[config.mk]
export PLATFORM = ihp-sg13g2
export DESIGN_NAME = risc_core_mc
export DESIGN_NICKNAME = d
export VERILOG_FILES = /design/src/rtl/risc_core_mc.sv
export SDC_FILE = /design/constraint.sdc
export NUM_CORES = 1
export LEC_CHECK = 0
export ABC_AREA = 0
export BUFFER_PORTS_ARGS = -buffer_cell sg13g2_buf_4
export CAP_MARGIN = 10
export CELL_PAD_IN_SITES_DETAIL_PLACEMENT = 0
export CELL_PAD_IN_SITES_GLOBAL_PLACEMENT = 1
export CORE_ASPECT_RATIO = 0.75
export CORE_MARGIN = 24
export CORE_UTILIZATION = 40
export DETAILED_ROUTE_END_ITERATION = 10
export PLACE_DENSITY_LB_ADDON = 0.1
export SYNTH_ARGS = -nofsm -noshare
export SYNTH_HDL_FRONTEND = slang
export SYNTH_SLANG_ARGS = --single-unit
[constraint.sdc]
create_clock -name clk -period 1.95 [get_ports clk]
set_input_delay 0.195 -clock clk [delete_from_list [all_inputs] [get_ports clk]]
set_output_delay 0.195 -clock clk [all_outputs]
set_load 0.005 [all_outputs]
[src/rtl/risc_core_mc.sv]
// risc_core_mc: multi-cycle 4-register core with paged memory behind one
// req/ack port, blocking IN handshake, OUT strobe and illegal-opcode flag.
module risc_core_mc #(
    parameter int                DATA_W   = 8,
    parameter logic [DATA_W-1:0] RESET_PC = '0,
    parameter logic [DATA_W-1:0] RESET_SP = '0
) (
    input  logic                  clk,
    input  logic                  rst,
    output logic                  mem_req,
    output logic                  mem_we,
    output logic [2*DATA_W-1:0]   mem_addr,
    output logic [DATA_W-1:0]     mem_wdata,
    input  logic                  mem_ack,
    input  logic [DATA_W-1:0]     mem_rdata,
    output logic                  out_valid,
    output logic [DATA_W-1:0]     out_data,
    input  logic                  in_valid,
    input  logic [DATA_W-1:0]     in_data,
    output logic                  in_ready,
    output logic                  halted,
    output logic                  illegal
);
    typedef enum logic [2:0] {
        FETCH, EXEC, MEM, WAIT_IN, HALTED
    } state_t;

    state_t state, state_nx;
    logic boot;
    logic [3:0][DATA_W-1:0] r, r_nx;
    logic [DATA_W-1:0] pc, pc_nx, sp, sp_nx;
    logic [DATA_W-1:0] ipage, ipage_nx, dpage, dpage_nx, spage, spage_nx;
    logic [7:0] ir, ir_nx;

    logic [3:0] op;
    logic [1:0] rd, rs;
    logic [3:0] imm;
    logic [DATA_W-1:0] rdv, rsv, pc1;
    logic skip;

    assign op  = ir[7:4];
    assign rd  = ir[3:2];
    assign rs  = ir[1:0];
    assign imm = {ir[5:4], ir[1:0]};
    assign rdv = r[rd];
    assign rsv = r[rs];
    assign pc1 = pc + DATA_W'(1);

    assign halted   = (state == HALTED);
    assign out_data = rdv;

    always_comb begin
        skip = 1'b0;
        unique case (rs)
            2'b00: skip = (rdv == '0);
            2'b01: skip = (rdv != '0);
            2'b10: skip = rdv[DATA_W-1];
            2'b11: skip = !rdv[DATA_W-1];
        endcase
    end

    // Address/data held stable from EXEC state across all MEM wait cycles
    always_comb begin
        mem_req   = 1'b0;
        mem_we    = 1'b0;
        mem_addr  = {ipage, pc};
        mem_wdata = rdv;
        if (state == FETCH) begin
            mem_req = !boot;
        end else if (state == MEM) begin
            mem_req = 1'b1;
            if (op == 4'h2) begin
                mem_addr = {dpage, rsv};
            end else if (op == 4'h3) begin
                mem_we   = 1'b1;
                mem_addr = {dpage, rsv};
            end else if (rs == 2'b00) begin
                mem_we   = 1'b1;
                mem_addr = {spage, sp - DATA_W'(1)};
            end else begin
                mem_addr = {spage, sp};
            end
        end
    end

    always_comb begin
        state_nx  = state;
        r_nx      = r;
        pc_nx     = pc;
        sp_nx     = sp;
        ipage_nx  = ipage;
        dpage_nx  = dpage;
        spage_nx  = spage;
        ir_nx     = ir;
        out_valid = 1'b0;
        in_ready  = 1'b0;
        illegal   = 1'b0;
        unique case (state)
            FETCH: begin
                if (!boot && mem_ack) begin
                    ir_nx    = mem_rdata[7:0];
                    state_nx = EXEC;
                end
            end
            EXEC: begin
                state_nx = FETCH;
                pc_nx    = pc1;
                case (op)
                    4'h0: begin
                        if (ir == 8'h01) begin
                            state_nx = HALTED;
                            pc_nx    = pc;
                        end else if (ir != 8'h00) begin
                            dpage_nx = rdv;
                        end
                    end
                    4'h1: r_nx[rd] = rdv - rsv;
                    4'h2, 4'h3: begin
                        state_nx = MEM;
                        pc_nx    = pc;
                    end
                    4'h4: if (skip) pc_nx = pc + DATA_W'(2);
                    4'h5: begin
                        pc_nx    = rsv;
                        r_nx[rd] = pc1;
                    end
                    4'h6: r_nx[rd] = ~(rdv & rsv);
                    4'h7: r_nx[rd] = rdv + rsv;
                    4'h8: begin
                        unique case (rs)
                            2'b00: r_nx[rd] = rdv + DATA_W'(1);
                            2'b01: r_nx[rd] = rdv - DATA_W'(1);
                            2'b10: out_valid = 1'b1;
                            2'b11: begin
                                state_nx = WAIT_IN;
                                pc_nx    = pc;
                            end
                        endcase
                    end
                    4'h9: begin
                        ipage_nx = r[2];
                        pc_nx    = rdv;
                        r_nx[rs] = pc1;
                    end
                    4'hA: begin
                        unique case (rs)
                            2'b00, 2'b01: begin
                                state_nx = MEM;
                                pc_nx    = pc;
                            end
                            2'b10: spage_nx = rdv;
                            2'b11: ;
                        endcase
                    end
                    4'hB: illegal = 1'b1;
                    default: r_nx[rd] = {rdv[DATA_W-5:0], imm};
                endcase
            end
            MEM: begin
                if (mem_ack) begin
                    state_nx = FETCH;
                    pc_nx    = pc1;
                    if (op == 4'h2) begin
                        r_nx[rd] = mem_rdata;
                    end else if (op == 4'hA && rs == 2'b00) begin
                        sp_nx = sp - DATA_W'(1);
                    end else if (op == 4'hA) begin
                        r_nx[rd] = mem_rdata;
                        sp_nx    = sp + DATA_W'(1);
                    end
                end
            end
            WAIT_IN: begin
                in_ready = 1'b1;
                if (in_valid) begin
                    r_nx[rd] = in_data;
                    pc_nx    = pc1;
                    state_nx = FETCH;
                end
            end
            HALTED: ;
        endcase
    end

    // boot masks the request for one cycle so reset visibly drops mem_req
    always_ff @(posedge clk) begin
        if (rst) begin
            state <= FETCH;
            boot  <= 1'b1;
            r     <= '0;
            pc    <= RESET_PC;
            sp    <= RESET_SP;
            ipage <= '0;
            dpage <= '0;
            spage <= '0;
            ir    <= '0;
        end else begin
            state <= state_nx;
            boot  <= 1'b0;
            r     <= r_nx;
            pc    <= pc_nx;
            sp    <= sp_nx;
            ipage <= ipage_nx;
            dpage <= dpage_nx;
            spage <= spage_nx;
            ir    <= ir_nx;
        end
    end
endmodule

==> results of run 1 <==
==> per-layer routing <==
metal	vias to the layer above	part of all wire [%]	wire [um]
Metal3	416	52	26600
Metal1	5109	-	-
Metal4	34	5.1	2600
Metal2	4874	42	21300
Metal5	-	0.81	411
==> kinds of logic after synthesis <==
| logic type | synth area share [%] |
|---|---|
| other | 0.0478 |
| buffers and inverters | 9.80 |
| DFF | 27.1 |
| and+or+nand+nor | 30.1 |
| AOI/OAI and AO/OA | 24.7 |
| xor gates and xnor gates | 2.96 |
| muxes | 5.22 |
==> worst paths after layout <==
kind / startpoint / to / slack, ns / cells past startpoint
min: mem_rdata[0] / ir[0]$_SDFFE_PP0P_ / 0.06 / 3
max reg2reg: ir[3]$_SDFFE_PP0P_ / r[15]$_SDFFE_PP0P_ / -0.21 / 13
max: ir[3]$_SDFFE_PP0P_ / r[15]$_SDFFE_PP0P_ / -0.21 / 13
min reg2reg: ipage[0]$_SDFFE_PP0P_ / ipage[0]$_SDFFE_PP0P_ / 0.30 / 2
==> cell usage after synthesis, types with 2 or more instances <==
cell,count
a21o_1,17
a21oi_1,125
a221oi_1,28
a22oi_1,50
and2_1,22
and3_1,4
and4_1,3
buf_1,130
buf_2,12
buf_4,5
buf_8,6
dfrbpq_1,84
inv_1,31
mux2_1,8
mux4_1,17
nand2_1,166
nand2b_1,49
nand3_1,66
nand3b_1,14
nand4_1,11
nor2_1,99
nor2b_1,35
nor3_1,26
nor4_1,16
nor4_2,3
o21ai_1,159
or2_1,13
or3_1,4
or4_1,2
xnor2_1,20
xor2_1,11
==> critical path: cells and delay by family (launching register included) <==
kind / cells / cell delay [ns]
AND/OR/NAND/NOR: 5 / 0.66
AO/OA/AOI/OAI: 4 / 0.53
buffers and inverters: 3 / 0.33
multiplexers: 1 / 0.31
flip-flops: 1 / 0.21
==> what timing repair did <==
item                                    in CTS  in global routing
setup buffers                               18                 22
resized for setup                           35                 42
endpoints found under the setup margin      48                 48
hold endpoints to repair                     0                  0
pin swaps                                   38                 44
==> registers in the layout (all words and copies together), names as in the netlist <==
name   count
r         32
dpage      8
ipage      8
ir         8
pc         8
sp         8
spage      8
state      3
boot       1
==> report_power, final <==
part / internal, mW / switching (mW)
clock: 1.27 / 0.660
combinational: 0.343 / 0.502
sequential: 2.37 / 0.0256
total: 3.98 / 1.19
==> through the flow <==
step	utilization [%]	setup WS (ns)	instance area (sq um)	hold slack, ns
after global routing	53.5	-0.385	19600	0.0420
after detailed placement	49.5	-0.282	18100	0.290
after CTS	52.6	-0.168	19200	0.0409
final	53.5	-0.211	19600	0.0630
after floorplan	-	-0.0743	15800	0.227
after global placement	49.5	-0.203	18100	0.287
==> area by class of cell <==
cell class / instances / share of cell area (%)
multi-input combinational: 971 / 49.9
sequential: 84 / 21.1
timing repair buffer: 435 / 20.8
clock buffer: 20 / 3.94
tie: 84 / 3.12
inverter: 32 / 0.910
clock inverter: 12 / 0.334
==> impl_results.md, run 1 <==
* TAP cells at 0
* Synth cell types at 37
* Nets at ~1.6k
* GRT Util Overall at 11.1%
* Max_slew headroom at between 80% and 90%
* Peak VDD IR at 29100 uV
* Chip height at 217 um
* # port buffers at 57
* Core Region at 0.0365 sq mm
* Final setup margin at -0.211 ns
* Max-fanout violation count at 1
* Fin crit share at 111%
* Cell count after placement at 1569
* Final Hold Viols at 0
* Synth Register Bits at 84
* Starting density of the core at 41.6%
* Total Power at 5.17 mW
* Sequential cell area at 0.00412 sq mm
* Clock sink count at 84
* Leading area contributor after synthesis: dfrbpq_1
* Vias in the first global route at between 10k and 15k
* Antenna-violating nets left at 0
* H-tree Lvls at 4
* Clock latency on the worst-skew pair at 0.31 ns
* Drt total wl at 50.9 mm
* Mapped Avg Cell Area at around 12 sq um
* Layout Cells excl Fill at 1638
* GR Overflow Total at 0
* Worst setup path category: reg -> reg
* CP arrival at 2.34 ns
* Clk_skew at 0.00451 ns
* Unrepaired setup endpoints after global routing: yes
* Lkg Pwr at 1150 nW
* Dpl hpwl at 41.6 mm
* Top_reg_cell synth: dfrbpq_1
* GR Util Metal3 at 21.8%
* Max-slew violation count at 0
* Post-CTS Hold Buffers at 0
* CP max FO at 6
* Vias/cell at roughly 6.4
* CTS buffer count at 17
* Final count of negative-setup-slack endpoints at 33
* Setup_tns at -4.38 ns
* Fraction of layout cells with a size suffix above 1 at 12.6%
* Crit end category: flip-flop
* GR Util Metal2 at 22.1%
* Die area at about 0.059 sq mm
* Wire per inst at 31.1 um
* Gate count of the mapped netlist at 1242
* Top Ports at 58
* Metal4 global-route usage at 0.315%
* Min cycle time layout at 2.16 ns
* Critical Path Start Type: flip-flop
* Number of remaining DRC errors at 0
* Max Clock Freq at 463 MHz
* Failing checks: max-fanout violations, negative setup slack
* Clk buf depth at 2
* Area grow syn2layout at 28.7%
* Max_cap viols at 0
* Final GP Congestion at between 0.5 and 0.6
* First drt pass iteration count at 5
* Worst Tran Pin Value at 0.475 ns
* Multi-input gate area at 0.00975 sq mm
* Worst path cell trace: buf_8 -> mux4_1 -> nand2b_1 -> nand2_1 -> o21ai_1 -> a221oi_1 -> nor4_2 -> buf_2 -> a21o_2 -> nand4_1 -> buf_2 -> a221oi_1 -> nor3_1
* FP Rows at 43
* CP required at ~2.1 ns
* First-pass GRT wire length at 75.0 mm
* Part of the Yosys area used for sequential elements at 27.1%
* Commonest cells after routing, fill and taps aside: buf_1 (291), nand2_1 (162), o21ai_1 (159)
* Commonest non-fill, non-tap cell in the layout: buf_1
* CTS tree: done
* Tightest Hold Check Type: in -> reg
* Slowest-stage cell, CP: mux4_1
* Synth warnings at 1
* Busiest grt layer: Metal2
* Mapped Area at 0.0152 sq mm
* Clk slew on worst S/H paths at roughly 0.030 ns
* Antenna diodes at 0
* Pwr dens at 265 mW/mm^2
* Initial DRC count at 701
* CP peak stage delay at 0.31 ns
* Fill cell count at approximately 2.2k
* Area contributors post-synth: dfrbpq_1 (27%), o21ai_1 (9.5%), nand2_1 (7.9%)
* Die Width at 273 um
* Status: finished with violations
* Top-area cell type share of the netlist area at roughly 27%
* Clk Tree Root Cell: buf_8
* Largest net degree at the start of global routing at 17
* Vias at 10.4k
* Initial antenna violation count at 0
Note: power is estimated with default switching activity, not from simulation.
==> run 2: changes to the inputs <==
PLACE_DENSITY = 0.76   (was default)
PLACE_DENSITY_LB_ADDON = default   (was 0.1)
==> impl_results.md, run 2 (synthesis gave the netlist of run 1 again) <==
* Crit end category: flip-flop (unchanged)
* Final setup margin at -0.260 ns (was -0.211 ns)
* Antenna diodes at 0 (unchanged)
* Int Pwr at 3.98 mW (about the same)
* Clock latency on the worst-skew pair at 0.30 ns (was 0.31 ns)
* Terminus of the critical flop-to-flop path: r[31]$_SDFFE_PP0P_ (was r[15]$_SDFFE_PP0P_)
* CP arrival at 2.39 ns (was 2.34 ns)
* Clock sink count at 84 (unchanged)
* Worst path cell trace: buf_8 -> mux4_1 -> buf_2 -> nor2b_2 -> a221oi_1 -> buf_2 -> o21ai_1 -> buf_2 -> a221oi_1 -> nor4_2 -> a21o_2 -> nand4_1 -> buf_2 -> buf_4 -> a221oi_1 -> nor3_1 (was buf_8 -> mux4_1 -> nand2b_1 -> nand2_1 -> o21ai_1 -> a221oi_1 -> nor4_2 -> buf_2 -> a21o_2 -> nand4_1 -> buf_2 -> a221oi_1 -> nor3_1)
* CP dominant cell by count: buf_2
* CP max FO at 5 (was 6)
* CTS buffer count at 17 (unchanged)
* Lkg Pwr at 1160 nW (was 1150 nW)
* Hold endpoint: ir[6]$_SDFFE_PP0P_ (was ir[0]$_SDFFE_PP0P_)
* Failing checks: max-fanout violations, negative setup slack (unchanged)
* Clk slew on worst S/H paths at 0.03 ns (about the same)
* FF-to-FF path depth at 16 (was 13)
* Slowest-stage cell, CP: mux4_1 (unchanged)
* Post-CTS Hold Buffers at 0 (unchanged)
* Worst r2r src: ir[3]$_SDFFE_PP0P_ (unchanged)
* Clk buf depth at 2 (unchanged)
* CP required at 2.13 ns (about the same)
* Tightest Hold Check Type: in -> reg (unchanged)
* Largest net degree at the start of global routing at 17 (unchanged)
* Max Clock Freq at 452 MHz (was 463 MHz)
* Metal2 wire length at 20.8 mm (was 21.3 mm)
* Max_cap viols at 0 (unchanged)
* Dpl cell area at 0.0179 sq mm (was 0.0181 sq mm)
* Worst Tran Pin Value at 0.491 ns (was 0.475 ns)
* Area grow syn2layout at 29.2% (was 28.7%)
* GR Overflow Total at 0 (unchanged)
* Antenna-violating nets left at 0 (unchanged)
* Starting density of the core at 41.6% (unchanged)
* Nets at 1628 (was 1645)
* Chip height at 217 um (unchanged)
* Hold_sp: mem_rdata[6] (was mem_rdata[0])
* Initial antenna violation count at 0 (unchanged)
* Cell count after placement at 1545 (was 1569)
* Clock network power share at 36.8% (was 37.3%)
* Layout Cells excl Fill at 1621 (was 1638)
* Max-fanout violation count at 1 (unchanged)
* Initial DRC count at 758 (was 701)
* Number of remaining DRC errors at 0 (unchanged)
* GRT Util Overall at 11.2% (was 11.1%)
* TAP cells at 0 (unchanged)
* Metal4 WL at 3.53 mm (was 2.60 mm)
* First-pass GRT wire length at 75.5 mm (was 75.0 mm)
* Die Width at 273 um (unchanged)
* Unrepaired setup endpoints after global routing: yes (unchanged)
* Fill cell count at 2166 (was 2235)
* Top Ports at 58 (unchanged)
* Post-place setup slack at -0.260 ns (was -0.282 ns)
* Worst setup path category: reg -> reg (unchanged)
* # port buffers at 57 (unchanged)
* Clk_skew at 0.00419 ns (was 0.00451 ns)
* Final Hold Viols at 0 (unchanged)
* Wire length on Metal3 at 25.7 mm (was 26.6 mm)
* Clk Tree Root Cell: buf_8 (unchanged)
* Final GP Congestion at 0.594 (was 0.572)
* Vias/cell at 6.57 (was 6.37)
* Layout Cell Area excl Fill at 0.0196 sq mm (about the same)
* Min cycle time layout at 2.21 ns (was 2.16 ns)
* First drt pass iteration count at 5 (unchanged)
* Dpl hpwl at 41.1 mm (was 41.6 mm)
* Pwr dens at 263 mW/mm^2 (was 265 mW/mm^2)
* Drt total wl at 51.1 mm (was 50.9 mm)
* Hold depth at 3 (unchanged)
* Commonest cells after routing, fill and taps aside: buf_1 (264), nand2_1 (163), o21ai_1 (159) (was buf_1 (291), nand2_1 (162), o21ai_1 (159))
* Fraction of layout cells with a size suffix above 1 at 14.3% (was 12.6%)
* Vias at 10.7k (was 10.4k)
* Core Region at 0.0365 sq mm (unchanged)
* Wire per inst at 31.5 um (was 31.1 um)
* Largest register FFs at 32 (unchanged)
* Hold_ws at 0.0687 ns (was 0.0630 ns)
* CTS tree: done (unchanged)
* Seq pwr share at 46.6% (was 46.4%)
* Sw frac at 22.7% (was 23.0%)
* Final count of negative-setup-slack endpoints at 35 (was 33)
* Reg2Reg Setup Slack at -0.26 ns (was -0.21 ns)
* Peak VDD IR at 5690 uV (was 29100 uV)
* FP Rows at 43 (unchanged)
* Fin crit share at 113% (was 111%)
* Vias in the first global route at 10.6k (about the same)
* H-tree Lvls at 4 (unchanged)
* Max-slew violation count at 0 (unchanged)
* Critical Path Start Type: flip-flop (unchanged)
* Die area at 0.0592 sq mm (unchanged)
* Max_slew headroom at 80.4% (was 81.1%)
* CP peak stage delay at 0.25 ns (was 0.31 ns)
* Status: finished with violations (unchanged)
* P_sw at 1.17 mW (was 1.19 mW)
* Comb pwr share at 16.6% (was 16.4%)
* Biggest register: r (unchanged)
* CP Launch Point: ir[3]$_SDFFE_PP0P_ (unchanged)
* Commonest non-fill, non-tap cell in the layout: buf_1 (unchanged)
## run 2: changes by cell type in the layout (fill, tap and decap cells not counted), sizes merged
cell	before	now
buf	455	438
## run 2: what timing repair did
action,4_1_cts,5_1_grt
resized for setup,56,43
endpoints found under the setup margin,42,56
pin swaps,61,46
gates cloned,0,0
setup buffers,32,13
## run 2: metrics by stage
stage                     TNS (ns)  utilization (%)  power [mW]
after floorplan             -0.251                -        2.87
after global placement       -3.51             48.9        3.18
after detailed placement     -4.87             48.9        3.18
after CTS                    -2.32             52.8        5.12
after global routing         -9.47             53.7        5.32
final                        -5.40             53.7        5.16
## run 2: power by group through the flow
| stage | logic (mW) | registers [mW] | clock network (mW) |
|---|---|---|---|
| final | 0.854 | 2.41 | 1.90 |
| after global routing | 0.916 | 2.41 | 1.99 |
| after CTS | 0.795 | 2.40 | 1.92 |
| after detailed placement | 0.759 | 2.43 | 0 |
| after global placement | 0.758 | 2.43 | 0 |
| after floorplan | 0.461 | 2.41 | 0 |
## run 2: layer usage
layer	vias up	track usage (%)	share of wire (%)
Metal1	5064	-	-
Metal2	4920	22.5	41
Metal3	600	21.0	50
Metal4	73	0.466	6.9
Metal5	-	0.686	2.3
## run 2: final cells by class
cell class              count  area (sq um)  area share [%]
clock buffers              20           771            3.93
clock inverters            12          65.3           0.333
inverters                  32           180           0.916
multi-input cells         971          9830            50.1
flip-flops and latches     84          4120            21.0
tie cells                  84           610            3.11
repair buffers            418          4040            20.6
## run 2: how the worst max path moves through the flow
stage / slack [ns] / end / depth (start not counted)
CTS: -0.15 / r[23]$_SDFFE_PP0P_ / 15
global placement: -0.23 / r[22]$_SDFFE_PP0P_ / 13
global route: -0.39 / r[7]$_SDFFE_PP0P_ / 14
detailed placement: -0.26 / r[22]$_SDFFE_PP0P_ / 11
finish: -0.26 / r[31]$_SDFFE_PP0P_ / 16
floorplan: -0.07 / r[14]$_SDFFE_PP0P_ / 14
## run 2: worst max-delay path: cells and delay by family, from the launching register on
family,cells,cell delay [ns]
multiplexers,1,0.25
flip-flops,1,0.19
buffers and inverters,6,0.63
AND/OR/NAND/NOR,4,0.47
AO/OA/AOI/OAI,5,0.55
==> run 3: changes to the inputs <==
PLACE_DENSITY = 0.75   (was 0.76)
==> impl_results.md, run 3 (synthesis gave the netlist of run 1 again) <==
* Top Ports at 58 (unchanged)
* Chip height at 217 um (unchanged)
* Fraction of layout cells with a size suffix above 1 at 12.7% (was 14.3%)
* Fin crit share at 115% (was 113%)
* Vias in the first global route at 10.3k (was 10.6k)
* Final setup margin at -0.296 ns (was -0.260 ns)
* Vias/cell at 6.46 (was 6.57)
* Antenna diodes at 0 (unchanged)
* Largest register FFs at 32 (unchanged)
* H-tree Lvls at 4 (unchanged)
* Terminus of the critical flop-to-flop path: sp[7]$_SDFFE_PP0P_ (was r[31]$_SDFFE_PP0P_)
* Peak VDD IR at 15400 uV (was 5690 uV)
* Final GP Congestion at 0.569 (was 0.594)
* Biggest register: r (unchanged)
* Worst setup path category: reg -> reg (unchanged)
* Number of remaining DRC errors at 0 (unchanged)
* GR Overflow Total at 0 (unchanged)
* Dpl hpwl at 40.1 mm (was 41.1 mm)
* Critical Path Start Type: flip-flop (unchanged)
* Commonest cells after routing, fill and taps aside: buf_1 (283), nand2_1 (164), o21ai_1 (159) (was buf_1 (264), nand2_1 (163), o21ai_1 (159))
* Clk Tree Root Cell: buf_8 (unchanged)
* Vias at 10.5k (was 10.7k)
* Final count of negative-setup-slack endpoints at 40 (was 35)
* CTS tree: done (unchanged)
* FP Rows at 43 (unchanged)
* Nets at 1638 (was 1628)
* Initial antenna violation count at 0 (unchanged)
* First drt pass iteration count at 5 (unchanged)
* FF-to-FF path depth at 23 (was 16)
* Max_cap viols at 0 (unchanged)
* Lkg Pwr at 1160 nW (about the same)
* Pwr dens at 266 mW/mm^2 (was 263 mW/mm^2)
* Clock sink count at 84 (unchanged)
* Hold depth at 3 (unchanged)
* Clock latency on the worst-skew pair at 0.31 ns (was 0.30 ns)
* Max-slew violation count at 0 (unchanged)
* Clk_skew at 0.00383 ns (was 0.00419 ns)
* CP arrival at 2.43 ns (was 2.39 ns)
* First-pass GRT wire length at 72.5 mm (was 75.5 mm)
* Total Power at 5.15 mW (was 5.16 mW)
* Initial DRC count at 748 (was 758)
* GRT Util Overall at 10.7% (was 11.2%)
* Min cycle time layout at 2.25 ns (was 2.21 ns)
* # port buffers at 57 (unchanged)
* Core Region at 0.0365 sq mm (unchanged)
* Die area at 0.0592 sq mm (unchanged)
* Hold endpoint: ir[6]$_SDFFE_PP0P_ (unchanged)
* Max-fanout violation count at 1 (unchanged)
* Status: finished with violations (unchanged)
* Antenna-violating nets left at 0 (unchanged)
* Drt total wl at 50.0 mm (was 51.1 mm)
* Failing checks: max-fanout violations, negative setup slack (unchanged)
* Unrepaired setup endpoints after global routing: yes (unchanged)
* Reg2Reg Setup Slack at -0.30 ns (was -0.26 ns)
* Clk buf depth at 2 (unchanged)
* Hold_sp: mem_rdata[6] (unchanged)
* Clk slew on worst S/H paths at 0.03 ns (about the same)
* Crit end category: flip-flop (unchanged)
* Wire per inst at 30.7 um (was 31.5 um)
* Post-CTS Hold Buffers at 0 (unchanged)
* CP max FO at 6 (was 5)
* CTS buffer count at 17 (unchanged)
* Worst Tran Pin Value at 0.470 ns (was 0.491 ns)
* Largest net degree at the start of global routing at 17 (unchanged)
* Fill cell count at 2221 (was 2166)
* Starting density of the core at 41.6% (unchanged)
* Max Clock Freq at 445 MHz (was 452 MHz)
* Area grow syn2layout at 27.8% (was 29.2%)
* Final Hold Viols at 0 (unchanged)
* Worst r2r src: ir[1]$_SDFFE_PP0P_ (was ir[3]$_SDFFE_PP0P_)
* TAP cells at 0 (unchanged)
* Commonest non-fill, non-tap cell in the layout: buf_1 (unchanged)
* Max_slew headroom at 81.3% (was 80.4%)
* Post-place setup slack at -0.272 ns (was -0.260 ns)
* CP required at 2.13 ns (about the same)
* Die Width at 273 um (unchanged)
* Tightest Hold Check Type: in -> reg (unchanged)
-- run 3: cell types whose count changed in the layout (fill, tap and decap cells not counted), sizes merged --
cell  change
buf       +7
-- run 3: metrics by stage --
step                      cells  util [%]  setup TNS [ns]  instance area, sq um  hold WS (ns)
after CTS                  1592      52.0           -2.43                 19000        0.0445
after global routing       1628      53.1          -10.03                 19400        0.0366
after global placement     1548      49.0           -3.57                 17900         0.288
after detailed placement   1548      49.0           -5.68                 17900         0.293
final                      1628      53.1           -6.15                 19400        0.0625
after floorplan            1325         -          -0.251                 15800         0.227
-- run 3: where the power goes --
part | internal [mW] | switching (mW) | total (mW)
clock | 1.25 | 0.658 | 1.91
sequential | 2.37 | 0.0279 | 2.40
combinational | 0.350 | 0.495 | 0.845
total | 3.97 | 1.18 | 5.15
-- run 3: what timing repair did --
action / CTS / global route
pin swaps: 30 / 64
gates resized for setup: 35 / 42
setup endpoints to repair: 43 / 54
setup buffers: 16 / 39
-- run 3: worst max-delay path, cell delays in order, from the launching register on --
cell and delay, ns:
dfrbpq_2 0.24, buf_1 0.11, buf_8 0.08, buf_4 0.08, nor2_2 0.07, nand2b_1 0.09
nor3_2 0.13, nand2_2 0.08, buf_2 0.09, nor3_2 0.12, buf_1 0.11, buf_1 0.08
buf_1 0.08, buf_1 0.08, buf_1 0.07, buf_1 0.07, buf_1 0.06, buf_1 0.06
buf_1 0.06, buf_1 0.06, buf_1 0.07, o21ai_1 0.08, xor2_1 0.11, nor2_1 0.05
-- run 3: area by class of cell --
cell class | count | area (sq um) | share of cell area [%]
clock inverter | 12 | 65.3 | 0.337
timing repair buffer | 428 | 3920 | 20.2
sequential | 84 | 4120 | 21.2
clock buffer | 17 | 749 | 3.86
inverter | 32 | 178 | 0.916
multi-input combinational | 971 | 9760 | 50.3
tie | 84 | 610 | 3.14
-- run 3: worst max-delay path by stage --
stage / from / to / depth (start not counted)
after detailed placement: ir[3]$_SDFFE_PP0P_ / r[30]$_SDFFE_PP0P_ / 12
after global routing: ir[1]$_SDFFE_PP0P_ / sp[7]$_SDFFE_PP0P_ / 23
final: ir[1]$_SDFFE_PP0P_ / sp[7]$_SDFFE_PP0P_ / 23
after global placement: ir[3]$_SDFFE_PP0P_ / r[22]$_SDFFE_PP0P_ / 12
after CTS: ir[1]$_SDFFE_PP0P_ / r[31]$_SDFFE_PP0P_ / 14
after floorplan: ir[1]$_SDFFE_PP0P_ / r[14]$_SDFFE_PP0P_ / 14
-- run 3: metal layers --
metal	share of wire (%)	vias up	track usage, %	wire length [um]
Metal5	1.5	-	0.369	749
Metal4	6.7	52	0.158	3350
Metal3	52	581	21.0	25800
Metal2	40	4802	21.3	20100
Metal1	-	5075	-	-
